==> src/rtl/mc_controller.sv <==
// Multi-cycle control unit: FSM sequencing of fetch/decode/memory/execute/branch,
// condition evaluation against the registered NZCV flags, and flag register update.
module mc_controller #(
  parameter int unsigned ALU_CTRL_W  = 3,
  parameter bit          BL_EN       = 1'b1,
  parameter bit          CV_ON_LOGIC = 1'b0
) (
  input  logic                  Clock,
  input  logic                  Reset,
  input  logic [3:0]            Cond,
  input  logic [1:0]            Op,
  input  logic [5:0]            Funct,
  input  logic [3:0]            Rd,
  input  logic [3:0]            ALUFlags,
  output logic                  PCWrite,
  output logic                  AdrSrc,
  output logic                  MemWrite,
  output logic                  IRWrite,
  output logic                  RegWrite,
  output logic                  LinkWrite,
  output logic [1:0]            ResultSrc,
  output logic                  ALUSrcA,
  output logic [1:0]            ALUSrcB,
  output logic [1:0]            ImmSrc,
  output logic [1:0]            RegSrc,
  output logic                  Shift,
  output logic [ALU_CTRL_W-1:0] ALUControl,
  output logic [3:0]            FlagReg,
  output logic [3:0]            State
);

  typedef enum logic [3:0] {
    S_FETCH  = 4'd0,
    S_DECODE = 4'd1,
    S_MEMADR = 4'd2,
    S_MEMRD  = 4'd3,
    S_MEMWB  = 4'd4,
    S_MEMWR  = 4'd5,
    S_EXECR  = 4'd6,
    S_EXECI  = 4'd7,
    S_ALUWB  = 4'd8,
    S_BRANCH = 4'd9
  } state_t;

  localparam logic [2:0] ALU_ADD = 3'b000;
  localparam logic [2:0] ALU_SUB = 3'b001;
  localparam logic [2:0] ALU_AND = 3'b010;
  localparam logic [2:0] ALU_ORR = 3'b011;
  localparam logic [2:0] ALU_EOR = 3'b100;

  state_t     r_state;
  logic [3:0] r_flags;

  logic [3:0] w_cmd;
  logic       w_cond_ex;
  logic [2:0] w_cmd_alu;
  logic       w_cmd_known;
  logic       w_cmd_arith;
  logic       w_cmd_mov;
  logic       w_is_cmp;
  logic       w_flag_we;
  logic       w_dp_regwrite;
  logic [2:0] w_alu3;
  logic       w_n, w_z, w_c, w_v;

  assign w_cmd = Funct[4:1];
  assign {w_n, w_z, w_c, w_v} = r_flags;

  always_comb begin
    w_cond_ex = 1'b0;
    case (Cond)
      4'b0000: w_cond_ex = w_z;
      4'b0001: w_cond_ex = ~w_z;
      4'b0010: w_cond_ex = w_c;
      4'b0011: w_cond_ex = ~w_c;
      4'b0100: w_cond_ex = w_n;
      4'b0101: w_cond_ex = ~w_n;
      4'b0110: w_cond_ex = w_v;
      4'b0111: w_cond_ex = ~w_v;
      4'b1000: w_cond_ex = w_c & ~w_z;
      4'b1001: w_cond_ex = ~w_c | w_z;
      4'b1010: w_cond_ex = (w_n == w_v);
      4'b1011: w_cond_ex = (w_n != w_v);
      4'b1100: w_cond_ex = ~w_z & (w_n == w_v);
      4'b1101: w_cond_ex = w_z | (w_n != w_v);
      4'b1110: w_cond_ex = 1'b1;
      default: w_cond_ex = 1'b0;
    endcase
  end

  // Unlisted data-processing commands run as ADD but never write registers or flags.
  always_comb begin
    w_cmd_alu   = ALU_ADD;
    w_cmd_known = 1'b0;
    w_cmd_arith = 1'b0;
    w_cmd_mov   = 1'b0;
    case (w_cmd)
      4'b0100: begin w_cmd_known = 1'b1; w_cmd_arith = 1'b1; end
      4'b0010, 4'b1010: begin
        w_cmd_alu = ALU_SUB; w_cmd_known = 1'b1; w_cmd_arith = 1'b1;
      end
      4'b0000: begin w_cmd_alu = ALU_AND; w_cmd_known = 1'b1; end
      4'b1100: begin w_cmd_alu = ALU_ORR; w_cmd_known = 1'b1; end
      4'b0001: begin w_cmd_alu = ALU_EOR; w_cmd_known = 1'b1; end
      4'b1101: begin w_cmd_known = 1'b1; w_cmd_mov = 1'b1; end
      default: ;
    endcase
  end

  assign w_is_cmp      = (w_cmd == 4'b1010);
  assign w_flag_we     = w_cond_ex & w_cmd_known & (Funct[0] | w_is_cmp);
  assign w_dp_regwrite = w_cond_ex & w_cmd_known & ~w_is_cmp;

  always_ff @(posedge Clock) begin
    if (!Reset) begin
      r_state <= S_FETCH;
      r_flags <= '0;
    end else begin
      case (r_state)
        S_FETCH:  r_state <= S_DECODE;
        S_DECODE: begin
          case (Op)
            2'b01:   r_state <= S_MEMADR;
            2'b00:   r_state <= Funct[5] ? S_EXECI : S_EXECR;
            2'b10:   r_state <= S_BRANCH;
            default: r_state <= S_FETCH;
          endcase
        end
        S_MEMADR: r_state <= Funct[0] ? S_MEMRD : S_MEMWR;
        S_MEMRD:  r_state <= S_MEMWB;
        S_EXECR, S_EXECI: begin
          r_state <= S_ALUWB;
          if (w_flag_we) begin
            r_flags[3:2] <= ALUFlags[3:2];
            if (w_cmd_arith)      r_flags[1:0] <= ALUFlags[1:0];
            else if (CV_ON_LOGIC) r_flags[1:0] <= '0;
          end
        end
        default:  r_state <= S_FETCH;
      endcase
    end
  end

  always_comb begin
    PCWrite   = 1'b0;
    AdrSrc    = 1'b0;
    MemWrite  = 1'b0;
    IRWrite   = 1'b0;
    RegWrite  = 1'b0;
    LinkWrite = 1'b0;
    ResultSrc = 2'b00;
    ALUSrcA   = 1'b0;
    ALUSrcB   = 2'b00;
    ImmSrc    = 2'b00;
    RegSrc    = 2'b00;
    Shift     = 1'b0;
    w_alu3    = ALU_ADD;
    case (r_state)
      S_FETCH: begin
        IRWrite = 1'b1; PCWrite = 1'b1;
        ALUSrcA = 1'b1; ALUSrcB = 2'b10; ResultSrc = 2'b10;
      end
      S_DECODE: begin
        ALUSrcA = 1'b1; ALUSrcB = 2'b10; ResultSrc = 2'b10;
      end
      S_MEMADR: begin
        ALUSrcB = 2'b01; ImmSrc = 2'b01;
        w_alu3  = Funct[3] ? ALU_ADD : ALU_SUB;
      end
      S_MEMRD:  AdrSrc = 1'b1;
      S_MEMWB: begin
        ResultSrc = 2'b01; RegWrite = w_cond_ex;
      end
      S_MEMWR: begin
        AdrSrc = 1'b1; MemWrite = w_cond_ex; RegSrc = 2'b10;
      end
      S_EXECR: begin
        w_alu3 = w_cmd_alu; Shift = w_cmd_mov;
      end
      S_EXECI: begin
        ALUSrcB = 2'b01; w_alu3 = w_cmd_alu; Shift = w_cmd_mov;
      end
      S_ALUWB: begin
        RegWrite = w_dp_regwrite;
        PCWrite  = w_dp_regwrite & (Rd == 4'd15);
      end
      S_BRANCH: begin
        RegSrc = 2'b01; ALUSrcB = 2'b01; ImmSrc = 2'b10; ResultSrc = 2'b10;
        PCWrite   = w_cond_ex;
        LinkWrite = w_cond_ex & BL_EN & Funct[4];
      end
      default: ;
    endcase
  end

  assign ALUControl = ALU_CTRL_W'(w_alu3);
  assign FlagReg    = r_flags;
  assign State      = r_state;

endmodule

==> config.mk <==
export PLATFORM = asap7
export DESIGN_NAME = mc_controller
export DESIGN_NICKNAME = d
export VERILOG_FILES = /design/src/rtl/mc_controller.sv
export SDC_FILE = /design/constraint.sdc
export NUM_CORES = 1
export LEC_CHECK = 0
export ABC_AREA = 1
export BUFFER_PORTS_ARGS = -buffer_cell BUFx2_ASAP7_75t_R
export CAP_MARGIN = 20
export CORE_AREA = 1 1 7.5 7.7
export CORNER = TC
export DETAILED_ROUTE_END_ITERATION = 12
export DIE_AREA = 0 0 8.5 8.7
export PLACE_DENSITY = 0.72
export SLEW_MARGIN = 15
export SYNTH_ARGS = -nofsm -noshare
export SYNTH_HDL_FRONTEND = slang
export SYNTH_SLANG_ARGS = --single-unit
==> constraint.sdc <==
# times in ps, capacitances in fF
create_clock -name Clock -period 440 [get_ports Clock]
set_clock_uncertainty 15 [all_clocks]
set_input_delay 0 -clock Clock [delete_from_list [all_inputs] [get_ports Clock]]
set_output_delay 0 -clock Clock [all_outputs]
set_load 2 [all_outputs]
==> results of run 1 <==
## cell type report
| cell class | count | area (um^2) |
|---|---|---|
| Timing Repair Buffer | 73 | 5.322 |
| Tap cell | 48 | 1.400 |
| Sequential cell | 8 | 2.333 |
| Multi-Input combinational cell | 121 | 13.18 |
| Inverter | 33 | 1.735 |
| Fill cell | 253 | 17.45 |
| Clock buffer | 3 | 0.2187 |
## worst max-delay path: stages (launching register included)
cell      delay, ps
DFFHQNx1         76
XOR2x1           36
OAI21x1          16
NAND2x1          23
INVx2            15
NOR3x2           16
NAND2x1          17
NAND2x1          19
OA21x2           26
OAI21x1          10
BUFx2            22
## cell usage after synthesis, types with 2 or more instances
| library cell | instances |
|---|---|
| INVx1 | 23 |
| NAND2x1 | 20 |
| NOR2x1 | 16 |
| AOI21x1 | 15 |
| OAI21x1 | 14 |
| AND3x1 | 10 |
| DFFHQNx1 | 8 |
| AND2x2 | 7 |
| INVx2 | 7 |
| NAND2x2 | 7 |
| NOR2x2 | 6 |
| AO21x1 | 4 |
| BUFx2 | 4 |
| OA21x2 | 4 |
| NAND3x1 | 3 |
| AO32x1 | 2 |
| BUFx12f | 2 |
| INVx4 | 2 |
| OR3x1 | 2 |
## worst max-delay path by stage
stage	slack (ps)	end	start
2_1_floorplan	168	FlagReg[3]$_SDFFE_PN0P_	FlagReg[0]$_SDFFE_PN0P_
3_3_place_gp	156	PCWrite	FlagReg[0]$_SDFFE_PN0P_
3_5_place_dp	150	PCWrite	FlagReg[0]$_SDFFE_PN0P_
4_1_cts	108	PCWrite	FlagReg[0]$_SDFFE_PN0P_
5_1_grt	96	PCWrite	FlagReg[0]$_SDFFE_PN0P_
6_report	110	PCWrite	FlagReg[0]$_SDFFE_PN0P_
## timing repair
| item | in CTS | in global routing |
|---|---|---|
| hold endpoints to repair | 8 | 1 |
| hold buffers | 24 | 1 |
| resized for setup | 0 | 0 |
## cell families (layout without fill, tap and decap cells)
logic type	after synthesis	in the layout	share of synthesized area, %
XOR/XNOR	3	3	2.709
AND/OR/NAND/NOR	78	78	44.78
AO/OA/AOI/OAI	40	40	24.54
buffers and inverters	41	109	15.22
flip-flops	8	8	12.75
## layer usage
layer,up-vias,share of wire [%],track usage [%]
M2,787,37,14.09
M4,41,6.5,1.457
M3,78,48,13.11
M6,0,0,0
M1,671,-,-
M5,2,7.9,3.244
M7,-,0,0
## power groups by stage
| stage | clock [mW] | combinational [mW] | sequential, mW |
|---|---|---|---|
| floorplan | 0 | 0.0297 | 0.0242 |
| global placement | 0 | 0.0369 | 0.0249 |
| detailed placement | 0 | 0.0369 | 0.0249 |
| CTS | 0.0142 | 0.0399 | 0.0242 |
| global route | 0.0151 | 0.0419 | 0.0242 |
| finish | 0.0141 | 0.0399 | 0.0242 |
## flip-flops by register name (all words and copies together), names as in the netlist
name,flops
FlagReg,4
State,4
## stage by stage
step	cells	setup WS [ps]	hold WS, ps	utilization, %	power [mW]
2_1_floorplan	170	167.8	-8.812	-	0.05391
3_3_place_gp	258	156.2	10.14	53.19	0.06176
3_5_place_dp	258	150.2	10.50	53.19	0.06181
4_1_cts	285	107.8	0.7601	57.91	0.07828
5_1_grt	286	96.19	16.27	58.09	0.08126
6_report	286	110.4	15.56	58.09	0.07813
==> impl_metrics.tcl, run 1 <==
set metrics [dict create \
    hp-start "Op[1]" \
    cell_internal_pwr_mw 0.04732 \
    power_frac_seq_pct 31.0 \
    drv_cap 0 \
    wl_per_cell_um 1.290 \
    synth_nets 192 \
    track_usage_pct 6.572 \
    pwr-share-comb_pct 51.0 \
    setup_viol 0 \
    cts_tree "done" \
    yosysWarnings 1 \
    io_buffers 48 \
    rows 24 \
    h-tree-depth 1 \
    r2r-end "FlagReg[3]$_SDFFE_PN0P_" \
    min_period_over_period_pct 74.91 \
    gr-total-overflow 0 \
    critPathArrivalTime_ps 315 \
    ys_types 33 \
    final_hold_viol_count 0 \
    routed_via_density 5.521 \
    hold_class "in2reg" \
    initial_core_util_pct 43.94 \
    status "finished clean" \
    rsz0062_at_grt "false" \
    r2r_slack_ps 127 \
    clockPowerShare_pct 18.0 \
    p_sw_mw 0.03079 \
    wl_m2_um 138 \
    min_to "State[1]$_SDFF_PN0_" \
    grt_pass1_vias 1560 \
    crit_type "reg2out" \
    dr_wl_m4_um 24 \
    worst_setup_path_start_kind "flip-flop" \
    critPathMaxFanout 5 \
    final_common_cell "BUFx2" \
    die_w_um 8.500 \
    whs_path_depth 6 \
    vias 1579 \
    io_pins 49 \
    dr_wl_m3_um 176 \
    first_pass_iters 2 \
    ff2ff_path_depth 11 \
    clock-sinks 8 \
    area_delta_synth_final_pct 32.19 \
    cts_made_buffers 3 \
    clock_path_buffers 2 \
    synth.avg_cell_area_um2 0.1076 \
    dp_hpwl_um 319.6 \
    postRouteAntennaNets 0 \
    grt_pass1_wl_um 630 \
    fmax_mhz 3034 \
    layout-drive-gt1-share_pct 48.74 \
    core_area_um2 41.64 \
    critPathCaptureType "primary output" \
    place_area_um2 22.15 \
    min_period_ps 329.6 \
    final_cell_mix "BUFx2, INVx1, NAND2x1" \
    peakVddDrop_uv 532.4 \
    drtIter0Drc 5 \
    postCtsSetupBuffers 0 \
    final_area_um2 24.19 \
    dieArea_um2 73.95 \
    worst_slew_pin_slew_ps 64.15 \
    r2r_start "FlagReg[0]$_SDFFE_PN0P_" \
    synth-seq-cells 8 \
    clkTransAtPathRegs_ps 16 \
    post-route-drc-count 0 \
    nNetsFinal 262 \
    async_reset_ff_share_pct 0 \
    critical_path_required_ps 425 \
    setup_tns_ps 0 \
    antenna-diode-count 0 \
    power_density_nw_per_um2 3230 \
    synth.yosys.seq_area_share_pct 12.75 \
    swShare_pct 39.40 \
    synth_largest_area_cell "DFFHQNx1" \
    yosys.area.top_type_share_pct 12.75 \
    gp_congestion 0.4891 \
    leakage_nw 21.83 \
    netlist_area_um2 18.30 \
    grt_max_degree 10 \
    cts-root-buf "BUFx2" \
    die_h_um 8.700 \
    wl_um 369 \
    ys.flop_type "DFFHQNx1" \
    final_max_slew_viol_count 0 \
    relSlewSlack_pct 79.95 \
    synth_cells 170 \
    clock_latency_ps 38 \
    synthTopCellsByArea "DFFHQNx1, NAND2x1, AOI21x1" \
]
Note: power is estimated with default switching activity, not from simulation.
==> run 2: changes to the inputs <==
- ABC_AREA: 1 -> 0
- CORE_AREA: 1 1 7.5 7.7 -> 1 1 6.5 6.7
- DIE_AREA: 0 0 8.5 8.7 -> 0 0 7.5 7.7
- PLACE_DENSITY: 0.72 -> 0.75
- clock period: 440 -> 320 ps (I/O delays scaled with it)
==> run 2 against run 1 <==
Die area fell by 22%. Global-route usage rose by 0.66 points. Routed wire length is 6.5% lower. Sequential share of layout area grew 2.9 points. Non-clock buffer count is 5 lower. Utilization up 5.1 points. Total power increased by 22%. Clock power grew 38%. First-iteration DRC count rose by 100%. Critical endpoint unchanged.
==> impl_metrics.tcl, run 2 <==
set metrics [dict create \
    status "finished clean" \
    clock_latency_ps 37 \
    routed_via_density 6.128 \
    die_h_um 7.700 \
    dieArea_um2 57.75 \
    critical_path_required_ps 305 \
    critPathCaptureType "primary output" \
    grt_max_degree 9 \
    wl_per_cell_um 1.583 \
    first_pass_iters 2 \
    slowest_stage "DFFHQNx1" \
    area_delta_synth_final_pct 46.78 \
    final_max_slew_viol_count 0 \
    yosys.area.top_type_share_pct 18.39 \
    synthTopCellsByCount "INVx1, AND2x2, AND3x1" \
    clockPowerShare_pct 20.4 \
    rsz0062_at_grt "false" \
    peakVddDrop_uv 2573 \
    synth_cells 114 \
    grt_pass1_wl_um 541 \
    setup_viol 0 \
    pwr-share-comb_pct 46.4 \
    critPathArrivalTime_ps 296 \
    multi_input_area_um2 9.010 \
    dp.cells 199 \
    critPathMaxFanout 6 \
    yosysWarnings 1 \
    nNetsFinal 202 \
    core_area_um2 29.45 \
    die_w_um 7.500 \
    final_cells 218 \
    gr-total-overflow 0 \
    layout-drive-gt1-share_pct 59.55 \
    ys.flop_type "DFFHQNx1" \
    ff2ff_path_depth 7 \
    wl_um 345 \
    final_hold_viol_count 0 \
    rows 20 \
    cell_internal_pwr_mw 0.06281 \
    final_cell_mix "BUFx2, INVx1, AND3x1, AND2x2, BUFx3" \
    postRouteAntennaNets 0 \
    crit_path_start "FlagReg[3]$_SDFFE_PN0P_" \
    r2r-end "FlagReg[2]$_SDFFE_PN0P_" \
    min_period_ps 311.3 \
    initial_core_util_pct 43.07 \
    synth.avg_cell_area_um2 0.1113 \
    worst_slew_pin_slew_ps 52.73 \
    h-tree-depth 1 \
    synthTopCellsByArea "DFFHQNx1, AND4x1, AND2x2" \
    slowest_delay_ps 60 \
    fmax_mhz 3213 \
    grt_pass1_vias 1308 \
    io_buffers 48 \
    setup_tns_ps 0 \
    p_sw_mw 0.03284 \
    leakage_nw 17.83 \
    cts_tree "done" \
    cts-root-buf "BUFx2" \
    synth-seq-cells 8 \
    async_reset_ff_share_pct 0 \
    clock-sinks 8 \
    hold_class "in2reg" \
    netlist_area_um2 12.69 \
    r2r_slack_ps 18 \
    vias 1336 \
    regArea_um2 2.333 \
    swShare_pct 34.32 \
    io_pins 49 \
    final_area_um2 18.62 \
    gp_congestion 0.5097 \
    clkTransAtPathRegs_ps 16 \
    synth_largest_area_cell "DFFHQNx1" \
    fill_cells 183 \
    track_usage_pct 7.236 \
    relSlewSlack_pct 83.52 \
    cts_made_buffers 3 \
    drtIter0Drc 10 \
    power_frac_seq_pct 33.2 \
    worstPathCellList "XNOR2x1, OR4x2, OA31x2, OAI22x1, NOR2x2, AO21x1, BUFx2" \
    place_area_um2 17.10 \
    crit_type "reg2out" \
    yosysMostFrequentCell "INVx1" \
    post-route-drc-count 0 \
    synth.yosys.seq_area_share_pct 18.39 \
    synth_nets 136 \
    r2r_start "FlagReg[3]$_SDFFE_PN0P_" \
    dp_hpwl_um 278.7 \
    min_period_over_period_pct 97.27 \
    clock_path_buffers 2 \
    antenna-diode-count 0 \
    worst_setup_path_start_kind "flip-flop" \
    power_density_nw_per_um2 5138 \
    crit_end "PCWrite" \
    final_common_cell "BUFx2" \
    drv_cap 0 \
    ys_types 28 \
]
[run 2: kinds of logic (layout without fill, tap and decap cells)]
kind of cell | Yosys count | after routing | share of synthesized area, %
flops | 8 | 8 | 18.39
buf+inv | 25 | 89 | 11.03
xor+xnor | 2 | 2 | 2.644
simple gates | 49 | 49 | 36.67
compound gates | 30 | 30 | 31.26
[run 2: timing repair]
action | 4_1_cts | 5_1_grt
resized for setup | 1 | 0
pin swaps | 3 | 1
hold buffers | 11 | 0
hold endpoints to repair | 8 | 0
endpoints found under the setup margin | 4 | 2
setup buffers | 3 | 2
[run 2: power by group through the flow]
stage | clock [mW] | sequential [mW] | combinational [mW]
after floorplan | 0 | 0.0327 | 0.0261
after global placement | 0 | 0.0327 | 0.0392
after detailed placement | 0 | 0.0327 | 0.0395
after CTS | 0.0199 | 0.0318 | 0.0431
after global routing | 0.0207 | 0.0318 | 0.0461
final | 0.0195 | 0.0318 | 0.0443
[run 2: through the flow]
step	worst slack [ps]	hold WS (ps)	power, mW	utilization (%)
2_1_floorplan	30.40	-11.91	0.05877	-
3_3_place_gp	14.07	17.46	0.07192	58.07
3_5_place_dp	9.547	18.64	0.07221	58.07
4_1_cts	5.018	0.05525	0.09478	62.62
5_1_grt	0.9317	0.07369	0.09861	63.22
6_report	8.734	1.066	0.09567	63.22
[run 2: worst max-delay path: cells and delay by family, from the launching register on]
kind                   cells  cell delay [ps]
AO/OA/AOI/OAI              3               76
XOR/XNOR                   1               30
buffers and inverters      1               21
flip-flops                 1               60
AND/OR/NAND/NOR            2               70
[run 2: how the worst min path moves through the flow]
stage / start / end / slack [ps] / depth (start not counted)
after floorplan: Reset / State[3]$_SDFF_PN0_ / -12 / 1
after global placement: Reset / State[3]$_SDFF_PN0_ / 17 / 2
after detailed placement: Reset / State[3]$_SDFF_PN0_ / 19 / 2
after CTS: Funct[5] / State[0]$_SDFF_PN0_ / 0.06 / 3
after global routing: Funct[5] / State[0]$_SDFF_PN0_ / 0.07 / 3
final: Funct[5] / State[0]$_SDFF_PN0_ / 1 / 3
[run 2: layout make-up]
| type | count | share of cell area, % |
|---|---|---|
| inverter | 18 | 4.307 |
| multi-input combinational | 81 | 48.39 |
| sequential | 8 | 12.53 |
| clock buffer | 3 | 1.175 |
| timing repair buffer | 68 | 27.33 |
| tap | 40 | 6.265 |
[run 2: routing by layer]
metal	wire, um	GRT usage, %	part of all wire, %	up-vias
M4	36	1.837	10	36
M6	0	0	0	0
M5	32	5.111	9.3	0
M7	0	0	0	-
M2	119	14.44	34	668
M3	157	14.14	46	99
M1	-	-	-	533
==> run 3: changes to the inputs <==
- CORE_AREA: 1 1 6.5 6.7 -> 1 1 6.6 6.8
- DIE_AREA: 0 0 7.5 7.7 -> 0 0 7.6 7.8
- clock period: 320 -> 280 ps (I/O delays scaled with it)
==> run 3 against run 2 <==
The run now ends with negative setup slack unresolved. Largest cell class unchanged. Combinational power increased by 19%. Sequential power increased by 15%. Critical endpoint is now LinkWrite. Final cell count increased by 2.8%.
==> impl_metrics.tcl, run 3 (synthesis gave the netlist of run 2 again) <==
set metrics [dict create \
    grt_pass1_vias 1337 \
    cts_tree "done" \
    postRouteAntennaNets 0 \
    power_density_nw_per_um2 5673 \
    drv_cap 0 \
    clock_latency_ps 37 \
    crit_type "reg2out" \
    clock_path_buffers 2 \
    status "finished with violations" \
    relSlewSlack_pct 83.39 \
    wl_per_cell_um 1.500 \
    critPathCaptureType "primary output" \
    final_hold_viol_count 0 \
    critPathMaxFanout 6 \
    worst_slew_pin_slew_ps 53.15 \
    routed_via_density 6.013 \
    dieArea_um2 59.28 \
    area_delta_synth_final_pct 53.79 \
    clock-sinks 8 \
    grt_pass1_wl_um 557 \
    dp_hpwl_um 268.5 \
    rsz0062_at_grt "true" \
    violations "negative setup slack" \
    h-tree-depth 1 \
    final_common_cell "BUFx2" \
    initial_core_util_pct 40.22 \
    clkTransAtPathRegs_ps 15 \
    min_period_ps 309.2 \
    cts_made_buffers 3 \
    critical_path_required_ps 265 \
    gr-total-overflow 0 \
    cp_top_family "simple AND/OR/NAND/NOR gates" \
    io_buffers 48 \
    critPathArrivalTime_ps 294 \
    nNetsFinal 206 \
    slowest_delay_ps 60 \
    worst_setup_path_start_kind "flip-flop" \
    setup_viol 8 \
    leakage_nw 19.82 \
    die_h_um 7.800 \
    grt_max_degree 9 \
    worstPathCellList "XNOR2x1, OR3x1, OA211x2, OA21x2, NOR2x2, AND3x1, BUFx3" \
    cts-root-buf "BUFx2" \
    antenna-diode-count 0 \
    first_pass_iters 4 \
    wl_um 336 \
    dp_slack_ps -16.09 \
    rows 21 \
    slowest_stage "DFFHQNx1" \
    io_pins 49 \
    setup_ws_ps -29.21 \
    final_cell_mix "BUFx2, INVx1, BUFx3" \
    cp_num_buf_inv 1 \
    hold_class "in2reg" \
    fill_cells 171 \
    gp_congestion 0.5577 \
    post-route-util_pct 61.86 \
    final_max_slew_viol_count 0 \
    post-route-drc-count 0 \
    layout-drive-gt1-share_pct 61.54 \
    holdWs_ps 1.668 \
    fmax_mhz 3234 \
    drtIter0Drc 8 \
    min_period_over_period_pct 110.4 \
    track_usage_pct 7.152 \
    vias 1347 \
    core_area_um2 31.54 \
    die_w_um 7.600 \
    peakVddDrop_uv 3060 \
]
run 3: power by group:
part	internal, mW	leakage, nW	total [mW]	switching (mW)
Clock	0.0109	0.205	0.0216	0.0107
Sequential	0.0356	1.77	0.0365	0.000818
Combinational	0.0268	17.8	0.0526	0.0258
run 3: stage by stage:
stage	TNS, ps	cell area, um^2	power (mW)	cells
after global routing	-260.3	19.51	0.1143	224
after global placement	-81.53	17.51	0.08260	205
after floorplan	-26.87	12.68	0.06716	114
final	-206.2	19.51	0.1107	224
after CTS	-200.2	19.25	0.1099	223
after detailed placement	-112.6	17.51	0.08297	205
run 3: final timing paths:
path	startpoint	to	slack [ps]	cells after the start
setup / recovery	FlagReg[3]$_SDFFE_PN0P_	LinkWrite	-29	7
setup reg to reg	FlagReg[0]$_SDFFE_PN0P_	FlagReg[2]$_SDFFE_PN0P_	-26	9
hold / removal	Funct[5]	State[0]$_SDFF_PN0_	2	3
hold reg to reg	FlagReg[2]$_SDFFE_PN0P_	FlagReg[2]$_SDFFE_PN0P_	70	2
run 3: layer usage:
metal  vias to the layer above  track usage, %  routed length (um)
M1                         541               -                   -
M2                         674           14.69                 117
M3                         108           13.91                 154
M4                          24           3.101                  45
M5                           0           3.496                  17
M6                           0               0                   0
M7                           -               0                   0
run 3: final cells by class:
class / instances / area (um^2) / share of cell area [%]
multi-input combinational: 81 / 9.185 / 47.09
timing repair buffer: 72 / 5.730 / 29.37
sequential: 8 / 2.333 / 11.96
tap: 42 / 1.225 / 6.278
inverter: 18 / 0.8165 / 4.185
clock buffer: 3 / 0.2187 / 1.121
run 3: what timing repair did:
action,CTS,global route
setup buffers,4,1
resized for setup,11,2
hold buffers,11,0
setup endpoints to repair,9,9
pin swaps,9,6
hold endpoints to repair,8,0
run 3: worst reg2reg max path: cells and delay by family (launching register included):
| kind | cells | stage delay [ps] |
|---|---|---|
| compound gates | 4 | 116 |
| buf+inv | 3 | 72 |
| flops | 1 | 59 |
| simple gates | 2 | 41 |
